[config.mk]
export PLATFORM = ihp-sg13g2
export DESIGN_NAME = sccb_write_arbiter
export DESIGN_NICKNAME = d
export VERILOG_FILES = /design/src/rtl/sccb_write_arbiter.sv
export SDC_FILE = /design/constraint.sdc
export NUM_CORES = 1
export LEC_CHECK = 0
export BUFFER_PORTS_ARGS = -buffer_cell sg13g2_buf_2
export CAP_MARGIN = 40
export CORE_ASPECT_RATIO = 2
export CORE_MARGIN = 20
export CORE_UTILIZATION = 40
export DETAILED_ROUTE_END_ITERATION = 16
export PLACE_DENSITY_LB_ADDON = 0.2
export SETUP_SLACK_MARGIN = 0.4
export SLEW_MARGIN = 20
export SYNTH_ARGS = -nofsm -noshare
export SYNTH_HDL_FRONTEND = slang
export SYNTH_SLANG_ARGS = --single-unit
[constraint.sdc]
create_clock -name clk -period 1.4 [get_ports clk]
set_input_delay 0.07 -clock clk [delete_from_list [all_inputs] [get_ports clk]]
set_output_delay 0.07 -clock clk [all_outputs]
set_load 0.05 [all_outputs]
[src/rtl/sccb_write_arbiter.sv]
// sccb_write_arbiter
//   Arbitrates two SCCB register-write requesters (req0 = init sequencer,
//   req1 = runtime tuning) onto a single byte-oriented I2C master, and
//   sequences the three-byte write SLAVE_ADDR / reg addr / reg data.
//   A NACK on any byte ends the attempt with STOP and retries the whole
//   transaction after the idle gap, up to MAX_RETRY times.
//
// Ports
//   clk, rst              clock (rising edge), asynchronous active-high reset
//   req0/1, addr0/1,      write requests with register address / value,
//   data0/1               held by the requester until its grant
//   gnt0/1                1-cycle pulse when that request is captured
//   done0/1               1-cycle pulse when the write is ACKed and STOPped
//   err0/1                1-cycle pulse when the write is abandoned
//   start, stop           1-cycle commands to the I2C master
//   wr_data               byte for the I2C master, 0 when not presenting one
//   ack                   2'b11 ACK tick, 2'b10 NACK tick, 2'b0x ignored
//   i2c_state             I2C master state, 0 = idle
//   busy                  high whenever a transaction or gap is in progress
module sccb_write_arbiter #(
    parameter logic [7:0]  SLAVE_ADDR = 8'h42,
    parameter int unsigned GAP_CYCLES = 65536,
    parameter int unsigned MAX_RETRY  = 3
) (
    input  logic       clk,
    input  logic       rst,
    input  logic       req0,
    input  logic       req1,
    input  logic [7:0] addr0,
    input  logic [7:0] addr1,
    input  logic [7:0] data0,
    input  logic [7:0] data1,
    output logic       gnt0,
    output logic       gnt1,
    output logic       done0,
    output logic       done1,
    output logic       err0,
    output logic       err1,
    output logic       start,
    output logic       stop,
    output logic [7:0] wr_data,
    input  logic [1:0] ack,
    input  logic [3:0] i2c_state,
    output logic       busy
);

    localparam int unsigned GAP_W    = $clog2(GAP_CYCLES + 1);
    // The retry count must be able to reach MAX_RETRY+1 to detect exhaustion.
    localparam int unsigned RTRY_RAW = $clog2(MAX_RETRY + 2);
    localparam int unsigned RTRY_W   = (RTRY_RAW < 2) ? 2 : RTRY_RAW;

    typedef enum logic [2:0] {
        S_IDLE,
        S_START,
        S_ADDR,
        S_DATA,
        S_STOP,
        S_GAP
    } state_t;

    state_t              state_q, state_d;
    logic [7:0]          addr_q, addr_d;
    logic [7:0]          data_q, data_d;
    logic                owner_q, owner_d;     // 0 = requester 0, 1 = requester 1
    logic                pending_q, pending_d; // retry due when the gap ends
    logic [RTRY_W-1:0]   retry_q, retry_d;
    logic [RTRY_W-1:0]   retry_inc;
    logic [GAP_W-1:0]    gap_q, gap_d;

    always_ff @(posedge clk or posedge rst) begin
        if (rst) begin
            state_q   <= S_IDLE;
            addr_q    <= '0;
            data_q    <= '0;
            owner_q   <= 1'b0;
            pending_q <= 1'b0;
            retry_q   <= '0;
            gap_q     <= '0;
        end else begin
            state_q   <= state_d;
            addr_q    <= addr_d;
            data_q    <= data_d;
            owner_q   <= owner_d;
            pending_q <= pending_d;
            retry_q   <= retry_d;
            gap_q     <= gap_d;
        end
    end

    always_comb begin
        state_d   = state_q;
        addr_d    = addr_q;
        data_d    = data_q;
        owner_d   = owner_q;
        pending_d = pending_q;
        retry_d   = retry_q;
        gap_d     = '0;
        retry_inc = retry_q + RTRY_W'(1);
        gnt0      = 1'b0;
        gnt1      = 1'b0;
        done0     = 1'b0;
        done1     = 1'b0;
        err0      = 1'b0;
        err1      = 1'b0;
        start     = 1'b0;
        stop      = 1'b0;
        wr_data   = '0;
        busy      = (state_q != S_IDLE);

        unique case (state_q)
            S_IDLE: begin
                if (i2c_state == 4'd0 && (req0 || req1)) begin
                    owner_d   = !req0;
                    addr_d    = req0 ? addr0 : addr1;
                    data_d    = req0 ? data0 : data1;
                    retry_d   = '0;
                    pending_d = 1'b0;
                    gnt0      = req0;
                    gnt1      = !req0;
                    state_d   = S_START;
                end
            end
            S_START: begin
                start   = 1'b1;
                wr_data = SLAVE_ADDR;
                state_d = S_ADDR;
            end
            S_ADDR, S_DATA, S_STOP: begin
                if (ack == 2'b11) begin
                    if (state_q == S_ADDR) begin
                        wr_data = addr_q;
                        state_d = S_DATA;
                    end else if (state_q == S_DATA) begin
                        wr_data = data_q;
                        state_d = S_STOP;
                    end else begin
                        stop      = 1'b1;
                        done0     = !owner_q;
                        done1     = owner_q;
                        retry_d   = '0;
                        pending_d = 1'b0;
                        state_d   = S_GAP;
                    end
                end else if (ack == 2'b10) begin
                    stop = 1'b1;
                    if (retry_inc <= RTRY_W'(MAX_RETRY)) begin
                        retry_d   = retry_inc;
                        pending_d = 1'b1;
                    end else begin
                        retry_d   = '0;
                        pending_d = 1'b0;
                        err0      = !owner_q;
                        err1      = owner_q;
                    end
                    state_d = S_GAP;
                end
            end
            S_GAP: begin
                if (gap_q == GAP_W'(GAP_CYCLES - 1)) begin
                    state_d   = pending_q ? S_START : S_IDLE;
                    pending_d = 1'b0;
                end else begin
                    gap_d = gap_q + GAP_W'(1);
                end
            end
            default: state_d = S_IDLE;
        endcase

        // Outputs are held quiet for the whole reset interval, including
        // any grant that a held request would otherwise produce.
        if (rst) begin
            gnt0    = 1'b0;
            gnt1    = 1'b0;
            done0   = 1'b0;
            done1   = 1'b0;
            err0    = 1'b0;
            err1    = 1'b0;
            start   = 1'b0;
            stop    = 1'b0;
            wr_data = '0;
            busy    = 1'b0;
        end
    end

endmodule

==> results.md, run 1 <==
* Max VDD drop at ~11,000 uV
* Hold WC Path Type: in2reg
* Largest net degree at the start of global routing at 9
* Placed Cells at 333
* RSZ-0062 raised after global routing: yes
* Most frequent cells in the layout: buf_1 (60), buf_2 (55), dfrbpq_1 (31)
* DRT iter0 DRCs at roughly 140
* Sw Share at between 20% and 30%
* Hold path cells at 3
* Mean area per synthesized cell at 15.4 um2
* Top post-synthesis cells by area: dfrbpq_1 (48%), a21oi_1 (6.7%), o21ai_1 (6.3%), nand2_1 (5.0%), nor2b_1 (4.9%)
* Layout cell share with drive strength beyond 1 at between 30% and 40%
* Top Ports at 59
* Leading area contributor after synthesis: dfrbpq_1
* Synth cell types at 29
* CP Capture Type: primary output
* Crit path arrival time at approximately 1.2 ns
* Vias in the first global route at about 2,100
* Synthesis-to-layout area growth at 47.7%
* WHS at around 0.054 ns
* LEAKAGE at around 270 nW
* N_diodes at 0
* DP Area at roughly 4700 um2
* Yosys warns at 1
* Clock share of power at 14.7%
* Fin crit period at about 1.3 ns
* Yosys top cell area share at between 40% and 50%
* Critical Path Fanout Max at 8
* # Taps at 0
* Vias per std cell at 5.55
* # clock sinks at 40
* Net Sw Power at around 0.0011 W
* Drt total wl at 9.68 mm
* Clk_skew at around 0.0044 ns
* Setup TNS at 0 ns
* Die area at around 20,000 um2
* Core box area at a little under 10,000 um2
* Max Cap Violations at 0
* Number of core rows at 36
* Final instance area at 5980 um2
* Total Routing Usage GR at about 6.5%
* Root buffer cell: buf_4
* First-pass GRT wire length at around 14 mm
* Dominant synthesized flop cell: dfrbpq_1
* Die width at roughly 110 um
* Status: finished, final reports clean
* Logic pwr share at roughly a third
* RR Startpoint: state_q[1]
* Clk Latency, worst-skew pair at about 0.23 ns
* Hpwl dp at 6.84 mm
* Hold_sp: data0[7]
* Antenna Violating Nets Remaining at 0
* Netlist Area Pre-Place at roughly 4100 um2
* Pwr Density at between 600 and 700 nW/um2
* Port bufs at 58
* Total grt overflow at 0
* DRT Pass-1 Iters at 4
* Starting Density at 42.2%
* Final setup fails at 0
* Clock buffer depth at 2
* Nets at 442
* Crit start category: register
* Routed len/inst at between 20 and 25 um
* Maximum clock frequency at roughly 800 MHz
* Internal power at ~0.0028 W
* Endpoint, Worst Hold: data_q[7]
* Sequential share of the synthesized area at 48.4%
* Final Hold Viols at 0
* Hold-fix buffers, CTS at 0
* Register share of total power at a little over half
* Routability-driven placement congestion ratio at around 0.56
* Rel. slew slack at 90.3%
* Critical R2R Capture: retry_q[1]
* Crit path kind: reg2out
* Seq cells post-synth at 40
* TritonCTS Buffers at 9
* Worst Reg-to-Reg Cells at 8
* Die H at 182 um
* Max-slew violations at 0
* Initial antenna violation count at 0
* Max-fanout violation count at 0
* Leading cell type in the layout, fill and taps excluded: buf_1
* Fin cells at approximately 410
* Syn_nets at ~300
* R2r setup slk at 0.19 ns
* H-tree Lvls at 3
* CTS tree: built
* Worst Tran Pin Value at about 0.24 ns
* CTS clk-pin slew, worst paths at ~0.050 ns
* Drt drc at 0
* Layout fillers at 499
* Vias at around 2,200
* Crit share post-route at approximately 90%
* Synth Instances at ~260
* Crit path required time at around 1.3 ns
## layout make-up
type                       count  area [um2]  share of cell area [%]
multi-input combinational    199        2060                    34.4
sequential                    40        1980                    33.0
timing repair buffer         140        1710                    28.5
clock buffer                  16         181                    3.03
inverter                      10        65.3                    1.09
## registers in the layout (all words and copies together) (netlist names)
name       count
gap_q         17
owner_q        1
retry_q        2
state_q        3
data_q         8
addr_q         8
pending_q      1
## worst max-delay path, cell delays in order (launching register included)
cell and delay [ns]:
dfrbpq_2 0.20, nor2b_2 0.14, buf_1 0.10, nand4_1 0.11, buf_4 0.13, buf_1 0.09
nor2_2 0.08, buf_8 0.11
## kinds of logic (layout without fill, tap and decap cells)
family,Yosys count,count (layout),synth area share (%)
muxes,2,2,0.896
buffers and inverters,24,166,4.75
AOI/OAI and AO/OA,63,63,14.6
and+or+nand+nor,119,119,26.0
xor gates and xnor gates,15,15,5.37
DFF,40,40,48.4
## synthesized netlist by cell type, types with 2 or more instances
library cell,number
nand2_1,28
nor4_1,4
and3_1,2
a21o_1,3
buf_8,2
nand4_1,4
nor2b_1,22
xnor2_1,5
nor3_1,3
and4_1,4
a21oi_1,30
xor2_1,10
nor2_1,26
a221oi_1,2
o21ai_1,28
inv_1,10
buf_1,10
dfrbpq_1,40
mux2_1,2
buf_2,2
and2_1,11
nand3_1,8
## how the worst max path moves through the flow
| stage | from | to | slack [ns] | cells past startpoint |
|---|---|---|---|---|
| detailed placement | state_q[0] | gap_q[0] | 0.26 | 5 |
| global placement | state_q[0] | gap_q[0] | 0.28 | 5 |
| finish | state_q[1] | wr_data[3] | 0.14 | 7 |
| floorplan | state_q[1] | err0 | 0.29 | 4 |
| CTS | state_q[1] | err1 | 0.18 | 5 |
| global route | state_q[1] | wr_data[3] | 0.04 | 7 |
## power by group through the flow
stage	sequential [W]	combinational, W	clock [W]
after floorplan	0.00201	0.000604	0
after global placement	0.00204	0.000794	0
after detailed placement	0.00205	0.000800	0
after CTS	0.00202	0.00112	0.000574
after global routing	0.00205	0.00140	0.000621
final	0.00203	0.00130	0.000570
## routing by layer
metal   up-vias  share of wire (%)  wire length [um]  global-route usage [%]
Metal5        -                  0                 0                       0
Metal4        0                4.1               399                       0
Metal1     1202                  -                 -                       -
Metal3       65                 33              3200                    7.85
Metal2      980                 63              6080                    19.6
## what timing repair did
action | in CTS | in global routing
resized for setup | 83 | 36
pin swaps | 41 | 17
endpoints found under the setup margin | 52 | 52
gates cloned | 0 | 0
setup buffers | 38 | 18
## per-stage QoR
stage	util [%]	power (W)	setup WS, ns
floorplan	-	0.00261	0.285
finish	62.3	0.00389	0.137
detailed placement	48.7	0.00285	0.259
CTS	58.2	0.00371	0.181
global placement	48.7	0.00284	0.279
global route	62.3	0.00406	0.0432
No activity file was read; power rests on OpenSTA's default activity.
==> inputs of run 2 (changes only) <==
--- a/config.mk
+++ b/config.mk
@@ -5,11 +5,11 @@
 export SDC_FILE = /design/constraint.sdc
 export NUM_CORES = 1
 export LEC_CHECK = 0
+export ABC_AREA = 1
 export BUFFER_PORTS_ARGS = -buffer_cell sg13g2_buf_2
 export CAP_MARGIN = 40
-export CORE_ASPECT_RATIO = 2
 export CORE_MARGIN = 20
-export CORE_UTILIZATION = 40
+export CORE_UTILIZATION = 53
 export DETAILED_ROUTE_END_ITERATION = 16
 export PLACE_DENSITY_LB_ADDON = 0.2
 export SETUP_SLACK_MARGIN = 0.4
==> run 2 against run 1 <==
Effect of this change: the run now ends with setup timing unresolved; count of clock-buffer cells in the layout is 1 lower; sequential share of layout area is 1.0 points higher; combinational power is 8% higher; wire length is 34% higher; largest power group unchanged; cell area is 3.3% lower; area after synthesis is 8.8% lower; critical path depth is 3 higher; fmax is 20% lower; critical endpoint is now state_q[0].
==> results.md, run 2 <==
* Status: finished, violations left (was finished, final reports clean)
* Failing checks: setup timing
* Seq cells post-synth at 40 (unchanged)
* Synth cell types at 16 (was 29)
* DRT Pass-1 Iters at 5 (was 4)
* Final setup fails at 7 (was 0)
* CTS tree: built (unchanged)
* Initial antenna violation count at 0 (unchanged)
* First-pass GRT wire length at 14.4 mm (was 14.1 mm)
* Layout fillers at 167 (was 499)
* Synth Instances at 259 (was 263)
* Crit share post-route at 113% (was 90.2%)
* N_diodes at 0 (unchanged)
* Number of core rows at 21 (was 36)
* Die H at 123 um (was 182 um)
* # Taps at 0 (unchanged)
* Setup TNS at -0.651 ns (was 0 ns)
* TritonCTS Buffers at 9 (unchanged)
* Pwr Density at 709 nW/um2 (was 651 nW/um2)
* Vias in the first global route at 2,281 (was 2,132)
* Crit path kind: reg2reg (was reg2out)
* CTS clk-pin slew, worst paths at 0.05 ns (about the same)
* Crit-path most repeated cell: nor3_2 (was buf_1)
* Routed len/inst at 31.9 um (was 23.9 um)
* Die width at 123 um (was 111 um)
* Max Cap Violations at 0 (unchanged)
* Fin crit period at 1.58 ns (was 1.26 ns)
* Slowest stage delay, CP at 0.20 ns (about the same)
* H-tree Lvls at 3 (unchanged)
* Syn_nets at 301 (was 305)
* Layout cell share with drive strength beyond 1 at 46.9% (was 35.8%)
* CP cell instances: inv_2 -> nor3_2 -> nand4_1 -> nor3_2 -> nand4_1 -> nor3_2 -> nand3_1 -> nand2_2 -> nand2_2 -> o21ai_1 (was nor2b_2 -> buf_1 -> nand4_1 -> buf_4 -> buf_1 -> nor2_2 -> buf_8)
* Starting Density at 56.0% (was 42.2%)
* Max-slew violations at 0 (unchanged)
* Vias at 2,626 (was 2,247)
* Reg with most FFs: gap_q (unchanged)
* Top delay family on crit path: simple AND/OR/NAND/NOR gates (was buffers and inverters)
* RSZ-0062 raised after global routing: yes (unchanged)
* Count leader, synth: nor2_1 (was dfrbpq_1)
* Top Ports at 59 (unchanged)
* Rel. slew slack at 85.2% (was 90.3%)
* Clock buffer depth at 2 (unchanged)
* Yosys warns at 1 (unchanged)
* Slowest stage cell on the critical path: dfrbpq_2 (unchanged)
* Netlist Area Pre-Place at 3690 um2 (was 4050 um2)
* Final Hold Viols at 0 (unchanged)
* Placed Cells at 335 (was 333)
* Core Util, Final at 87.8% (was 62.3%)
* Commonest cells post-synth: nor2_1 (56), nand2_1 (47), dfrbpq_1 (40) (was dfrbpq_1 (40), a21oi_1 (30), nand2_1 (28), o21ai_1 (28), nor2_1 (26))
* Mean area per synthesized cell at 14.3 um2 (was 15.4 um2)
* LEAKAGE at 117 nW (was 272 nW)
* Clk_skew at 0.00892 ns (was 0.00438 ns)
* Total buffers and inverters traversed by the critical path at 1 (was 4)
* # clock sinks at 40 (unchanged)
* Yosys top cell area share at 53.1% (was 48.4%)
* Synthesis-to-layout area growth at 56.7% (was 47.7%)
* Core box area at 6590 um2 (was 9600 um2)
* Vias per std cell at 6.48 (was 5.55)
* Root buffer cell: buf_4 (unchanged)
* Worst Tran Pin Value at 0.371 ns (was 0.244 ns)
* Total Routing Usage GR at 8.45% (was 6.49%)
* Max-fanout violation count at 0 (unchanged)
* Crit start category: register (unchanged)
* Largest net degree at the start of global routing at 9 (unchanged)
* Clk Latency, worst-skew pair at 0.23 ns (about the same)
* Leading area contributor after synthesis: dfrbpq_1 (unchanged)
* Most frequent cells in the layout: buf_1 (61), buf_2 (49), nor2_2 (38) (was buf_1 (60), buf_2 (55), dfrbpq_1 (31))
* Antenna Violating Nets Remaining at 0 (unchanged)
* WHS at 0.0203 ns (was 0.0537 ns)
* Drt drc at 0 (unchanged)
* Drt total wl at 12.9 mm (was 9.68 mm)
* Port bufs at 58 (unchanged)
* Place WS at 0.00626 ns (was 0.259 ns)
* Routability-driven placement congestion ratio at 0.569 (was 0.557)
* Number of flip-flops in the largest register at 17 (unchanged)
* Hold WC Path Type: in2reg (unchanged)
* Biggest regs: gap_q: 17 flops, addr_q: 8 flops, data_q: 8 flops (unchanged)
* Die area at 15,200 um2 (was 20,300 um2)
* Max VDD drop at 11,500 uV (was 10,600 uV)
* DRT iter0 DRCs at 175 (was 141)
* Nets at 443 (was 442)
* Dominant synthesized flop cell: dfrbpq_1 (unchanged)
* Leading cell type in the layout, fill and taps excluded: buf_1 (unchanged)
* Hpwl dp at 6.15 mm (was 6.84 mm)
* Crit path required time at 1.48 ns (was 1.33 ns)
* Crit path arrival time at 1.66 ns (was 1.19 ns)
* Worst Setup Slack, final at -0.177 ns (was 0.137 ns)
* Sequential share of the synthesized area at 53.1% (was 48.4%)
* Fin cells at 405 (unchanged)
* CP Capture Type: register (was primary output)
* Maximum clock frequency at 634 MHz (was 792 MHz)
* Top post-synthesis cells by area: dfrbpq_1 (53%), nor2_1 (11%), nand2_1 (9.2%), nor3_1 (5.6%), inv_1 (4.7%) (was dfrbpq_1 (48%), a21oi_1 (6.7%), o21ai_1 (6.3%), nand2_1 (5.0%), nor2b_1 (4.9%))
* Critical Path Fanout Max at 5 (was 8)
* Total grt overflow at 0 (unchanged)
## run 2: cell types whose count changed in the layout (fill, tap and decap cells not counted), moves of 9 or more
| cell | delta |
|---|---|
| nand2_1 | +12 |
| a21oi_1 | -22 |
| nor2b_1 | -18 |
| xor2_1 | -10 |
| nor2_2 | +29 |
| and2_1 | -10 |
| inv_1 | +9 |
| nor3_2 | +17 |
| o21ai_1 | -18 |
| nand2_2 | +9 |
| a22oi_1 | +10 |
## run 2: where the power goes
group / internal, W / switching, W
clock: 0.000284 / 0.000290
sequential: 0.00195 / 0.000181
combinational: 0.000572 / 0.000829
total: 0.00280 / 0.00130
## run 2: timing repair
action	CTS	global route
endpoints found under the setup margin	55	55
setup buffers	35	20
resized for setup	72	81
hold buffers	0	0
pin swaps	14	29
## run 2: cell type report
type / count / area, um2 / area share [%]
Clock buffer: 15 / 174 / 3.01
Inverter: 32 / 234 / 4.04
Timing Repair Buffer: 134 / 1540 / 26.6
Multi-Input combinational cell: 184 / 1870 / 32.4
Sequential cell: 40 / 1970 / 34.0
## run 2: logic make-up (layout without fill, tap and decap cells)
| family | count (synthesis) | after routing | share of synthesized area [%] |
|---|---|---|---|
| DFF | 40 | 40 | 53.1 |
| and+or+nand+nor | 155 | 155 | 33.9 |
| buffers and inverters | 35 | 181 | 5.31 |
| AOI/OAI and AO/OA | 29 | 29 | 7.75 |
## run 2: layer usage
layer / GRT usage [%] / wire, um / up-vias
Metal1: - / - / 1169
Metal2: 22.3 / 6250 / 1214
Metal3: 12.6 / 5180 / 236
Metal4: 0.122 / 1480 / 7
Metal5: 0 / 32 / -
## run 2: final timing paths
check / from / to / slack [ns] / cells past startpoint
setup / recovery: gap_q[2] / state_q[0] / -0.18 / 10
hold / removal: data1[2] / data_q[2] / 0.02 / 3
setup reg to reg: gap_q[2] / state_q[0] / -0.18 / 10
hold reg to reg: gap_q[16] / gap_q[16] / 0.30 / 1
max in group asynchronous: rst / gap_q[1] / 0.74 / 4
min in group asynchronous: rst / owner_q / 0.12 / 2
## run 2: through the flow
step | instance area [um2] | total power [W]
detailed placement | 4420 | 0.00286
finish | 5790 | 0.00411
CTS | 5210 | 0.00365
global route | 5790 | 0.00424
global placement | 4420 | 0.00283
floorplan | 3770 | 0.00262
## run 2: worst register-to-register path, stage by stage, from the launching register on
cell and delay [ns]:
dfrbpq_2 0.20, inv_2 0.03, nor3_2 0.10, nand4_1 0.16, nor3_2 0.14, nand4_1 0.19, nor3_2 0.12, nand3_1 0.12
nand2_2 0.09, nand2_2 0.11, o21ai_1 0.16
==> inputs of run 3 (changes only) <==
--- a/config.mk
+++ b/config.mk
@@ -8,8 +8,11 @@
 export ABC_AREA = 1
 export BUFFER_PORTS_ARGS = -buffer_cell sg13g2_buf_2
 export CAP_MARGIN = 40
-export CORE_MARGIN = 20
-export CORE_UTILIZATION = 53
+export CELL_PAD_IN_SITES_DETAIL_PLACEMENT = 1
+export CELL_PAD_IN_SITES_GLOBAL_PLACEMENT = 1
+export CORE_ASPECT_RATIO = 2
+export CORE_MARGIN = 35
+export CORE_UTILIZATION = 40
 export DETAILED_ROUTE_END_ITERATION = 16
 export PLACE_DENSITY_LB_ADDON = 0.2
 export SETUP_SLACK_MARGIN = 0.4
==> run 3 against run 2 <==
Effect of this change: the flow still finishes with violations (setup timing); combinational power grew 16%; non-clock buffer count grew 17; wire length is 9.3% higher; clock skew down 0.00053 ns; total power is 5.0% higher; via count is 3.5% lower; worst setup slack gained 0.045 ns; cell count up 4.2%; sequential power about the same; worst hold slack improved by 0.011 ns; core utilization is 20 points lower; critical path type unchanged; largest cell class unchanged; largest power group unchanged.
==> results.md, run 3 (synthesis results as in run 2) <==
* Status: finished, violations left (unchanged)
* Failing checks: setup timing (unchanged)
* Drt drc at 0 (unchanged)
* # clock sinks at 40 (unchanged)
* LEAKAGE at 181 nW (was 117 nW)
* Number of core rows at 35 (was 21)
* RSZ-0062 raised after global routing: yes (unchanged)
* Total Power at 0.00431 W (was 0.00411 W)
* Net Sw Power at 0.00133 W (was 0.00130 W)
* Endpoint, Worst Hold: data_q[3] (was data_q[2])
* Nets at 460 (was 443)
* Vias per std cell at 6.01 (was 6.48)
* Critical R2R Capture: gap_q[14] (was state_q[0])
* CTS tree: built (unchanged)
* Most frequent cells in the layout: buf_1 (69), buf_2 (54), dfrbpq_1 (34) (was buf_1 (61), buf_2 (49), nor2_2 (38))
* R2r setup slk at -0.13 ns (was -0.18 ns)
* Crit path arrival time at 1.65 ns (was 1.66 ns)
* CP Capture Type: register (unchanged)
* Crit share post-route at 109% (was 113%)
* Clock share of power at 13.2% (was 14.0%)
* Worst Tran Pin Value at 0.348 ns (was 0.371 ns)
* Final Hold Viols at 0 (unchanged)
* Hold WC Path Type: in2reg (unchanged)
* First-pass GRT wire length at 17.1 mm (was 14.4 mm)
* Core box area at 8950 um2 (was 6590 um2)
* Crit path kind: reg2reg (unchanged)
* Hpwl dp at 8.31 mm (was 6.15 mm)
* Pwr Density at 710 nW/um2 (was 709 nW/um2)
* Critical Path Fanout Max at 3 (was 5)
* Number of flip-flops in the largest register at 17 (unchanged)
* Vias in the first global route at 2,299 (was 2,281)
* N_diodes at 0 (unchanged)
* Hold-fix buffers, CTS at 0 (unchanged)
* TritonCTS Buffers at 9 (unchanged)
* Crit start category: register (unchanged)
* CTS clk-pin slew, worst paths at 0.04 ns (was 0.05 ns)
* Total grt overflow at 0 (unchanged)
* Largest net degree at the start of global routing at 9 (unchanged)
* Rel. slew slack at 86.1% (was 85.2%)
* Hold_sp: data1[3] (was data1[2])
* Synthesis-to-layout area growth at 64.3% (was 56.7%)
* Internal power at 0.00298 W (was 0.00280 W)
* Port bufs at 58 (unchanged)
* Total Routing Usage GR at 5.55% (was 8.45%)
* Clk_skew at 0.00839 ns (was 0.00892 ns)
* Max Cap Violations at 0 (unchanged)
* Crit path required time at 1.52 ns (was 1.48 ns)
* Register share of total power at 49.4% (was 51.9%)
* Hold path cells at 3 (unchanged)
* Max-slew violations at 0 (unchanged)
* Logic pwr share at 37.5% (was 34.1%)
* RR Startpoint: gap_q[0] (was gap_q[2])
* Clk Latency, worst-skew pair at 0.23 ns (about the same)
* Die area at 28,400 um2 (was 15,200 um2)
* Setup TNS at -0.806 ns (was -0.651 ns)
* DRT Pass-1 Iters at 4 (was 5)
* Routability-driven placement congestion ratio at 0.549 (was 0.569)
* Sw Share at 30.8% (was 31.7%)
* # Taps at 0 (unchanged)
* Leading cell type in the layout, fill and taps excluded: buf_1 (unchanged)
* Maximum clock frequency at 653 MHz (was 634 MHz)
* Initial antenna violation count at 0 (unchanged)
* Max-fanout violation count at 0 (unchanged)
* Reg with most FFs: gap_q (unchanged)
* Crit path launch: gap_q[0] (was gap_q[2])
* Vias at 2,535 (was 2,626)
* Starting Density at 41.3% (was 56.0%)
* Layout cell share with drive strength beyond 1 at 46.0% (was 46.9%)
* Place WS at -0.0501 ns (was 0.00626 ns)
* Clock buffer depth at 2 (unchanged)
* DRT iter0 DRCs at 255 (was 175)
* Routed len/inst at 33.5 um (was 31.9 um)
* Biggest regs: gap_q: 17 flops, addr_q: 8 flops, data_q: 8 flops (unchanged)
* Antenna Violating Nets Remaining at 0 (unchanged)
* Die width at 138 um (was 123 um)
* Final setup fails at 9 (was 7)
* Worst Setup Slack, final at -0.132 ns (was -0.177 ns)
* Top Ports at 59 (unchanged)
* Worst Reg-to-Reg Cells at 12 (was 10)
* H-tree Lvls at 3 (unchanged)
* Drt total wl at 14.1 mm (was 12.9 mm)
* Root buffer cell: buf_4 (unchanged)
* Fin crit period at 1.53 ns (was 1.58 ns)
* Max VDD drop at 5210 uV (was 11,500 uV)
* WHS at 0.0313 ns (was 0.0203 ns)
* Die H at 206 um (was 123 um)
run 3: cell count changes in the layout (fill, tap and decap cells not counted), moves of 2 or more:
cell / change
nor2_1: +10
a21oi_2: +2
nand2_1: -3
a21oi_1: -2
buf_2: +5
buf_16: +3
buf_8: +2
nor2_2: -10
buf_1: +8
nand2_2: +3
run 3: how the worst max path moves through the flow:
stage,end,slack [ns],cells after the start
floorplan,state_q[0],-0.03,10
global placement,state_q[2],0.05,10
detailed placement,state_q[0],-0.05,10
CTS,state_q[0],-0.01,10
global route,state_q[2],-0.30,11
finish,gap_q[14],-0.13,12
run 3: final cells by class:
class	instances	area, um2
inverters	32	256
multi-input cells	184	1860
fillers	611	2880
clock buffers	15	174
flip-flops and latches	40	1970
repair buffers	151	1810
run 3: per-layer routing:
layer	track usage (%)	vias to the layer above	routed length [um]
Metal5	0	-	1
Metal4	0.333	2	1020
Metal3	6.77	110	4770
Metal2	16.3	1216	8340
Metal1	-	1207	-
run 3: power groups by stage:
stage / clock [W] / sequential (W) / combinational [W]
6_report: 0.000567 / 0.00213 / 0.00162
5_1_grt: 0.000621 / 0.00215 / 0.00174
4_1_cts: 0.000556 / 0.00211 / 0.00128
2_1_floorplan: 0 / 0.00204 / 0.000579
3_3_place_gp: 0 / 0.00210 / 0.000808
3_5_place_dp: 0 / 0.00210 / 0.000843
run 3: timing repair:
item / 4_1_cts / 5_1_grt
endpoints found under the hold margin: 0 / 0
setup endpoints to repair: 49 / 57
pin swaps: 24 / 32
setup buffers: 41 / 30
gates resized for setup: 112 / 47
run 3: stage by stage:
| stage | std cells | utilization, % | instance area [um2] |
|---|---|---|---|
| after CTS | 392 | 61.7 | 5520 |
| after floorplan | 259 | - | 3770 |
| final | 422 | 67.8 | 6070 |
| after global placement | 336 | 49.7 | 4450 |
| after detailed placement | 336 | 49.7 | 4450 |
| after global routing | 422 | 67.8 | 6070 |
run 3: critical path: stages (launching register included):
cell      delay (ns)
dfrbpq_2        0.19
nand2_2         0.06
nor3_2          0.09
nand4_1         0.15
nor3_2          0.12
nand4_1         0.16
nor3_2          0.14
buf_1           0.10
buf_1           0.08
buf_1           0.09
buf_2           0.09
nand2_2         0.06
nor2b_1         0.08
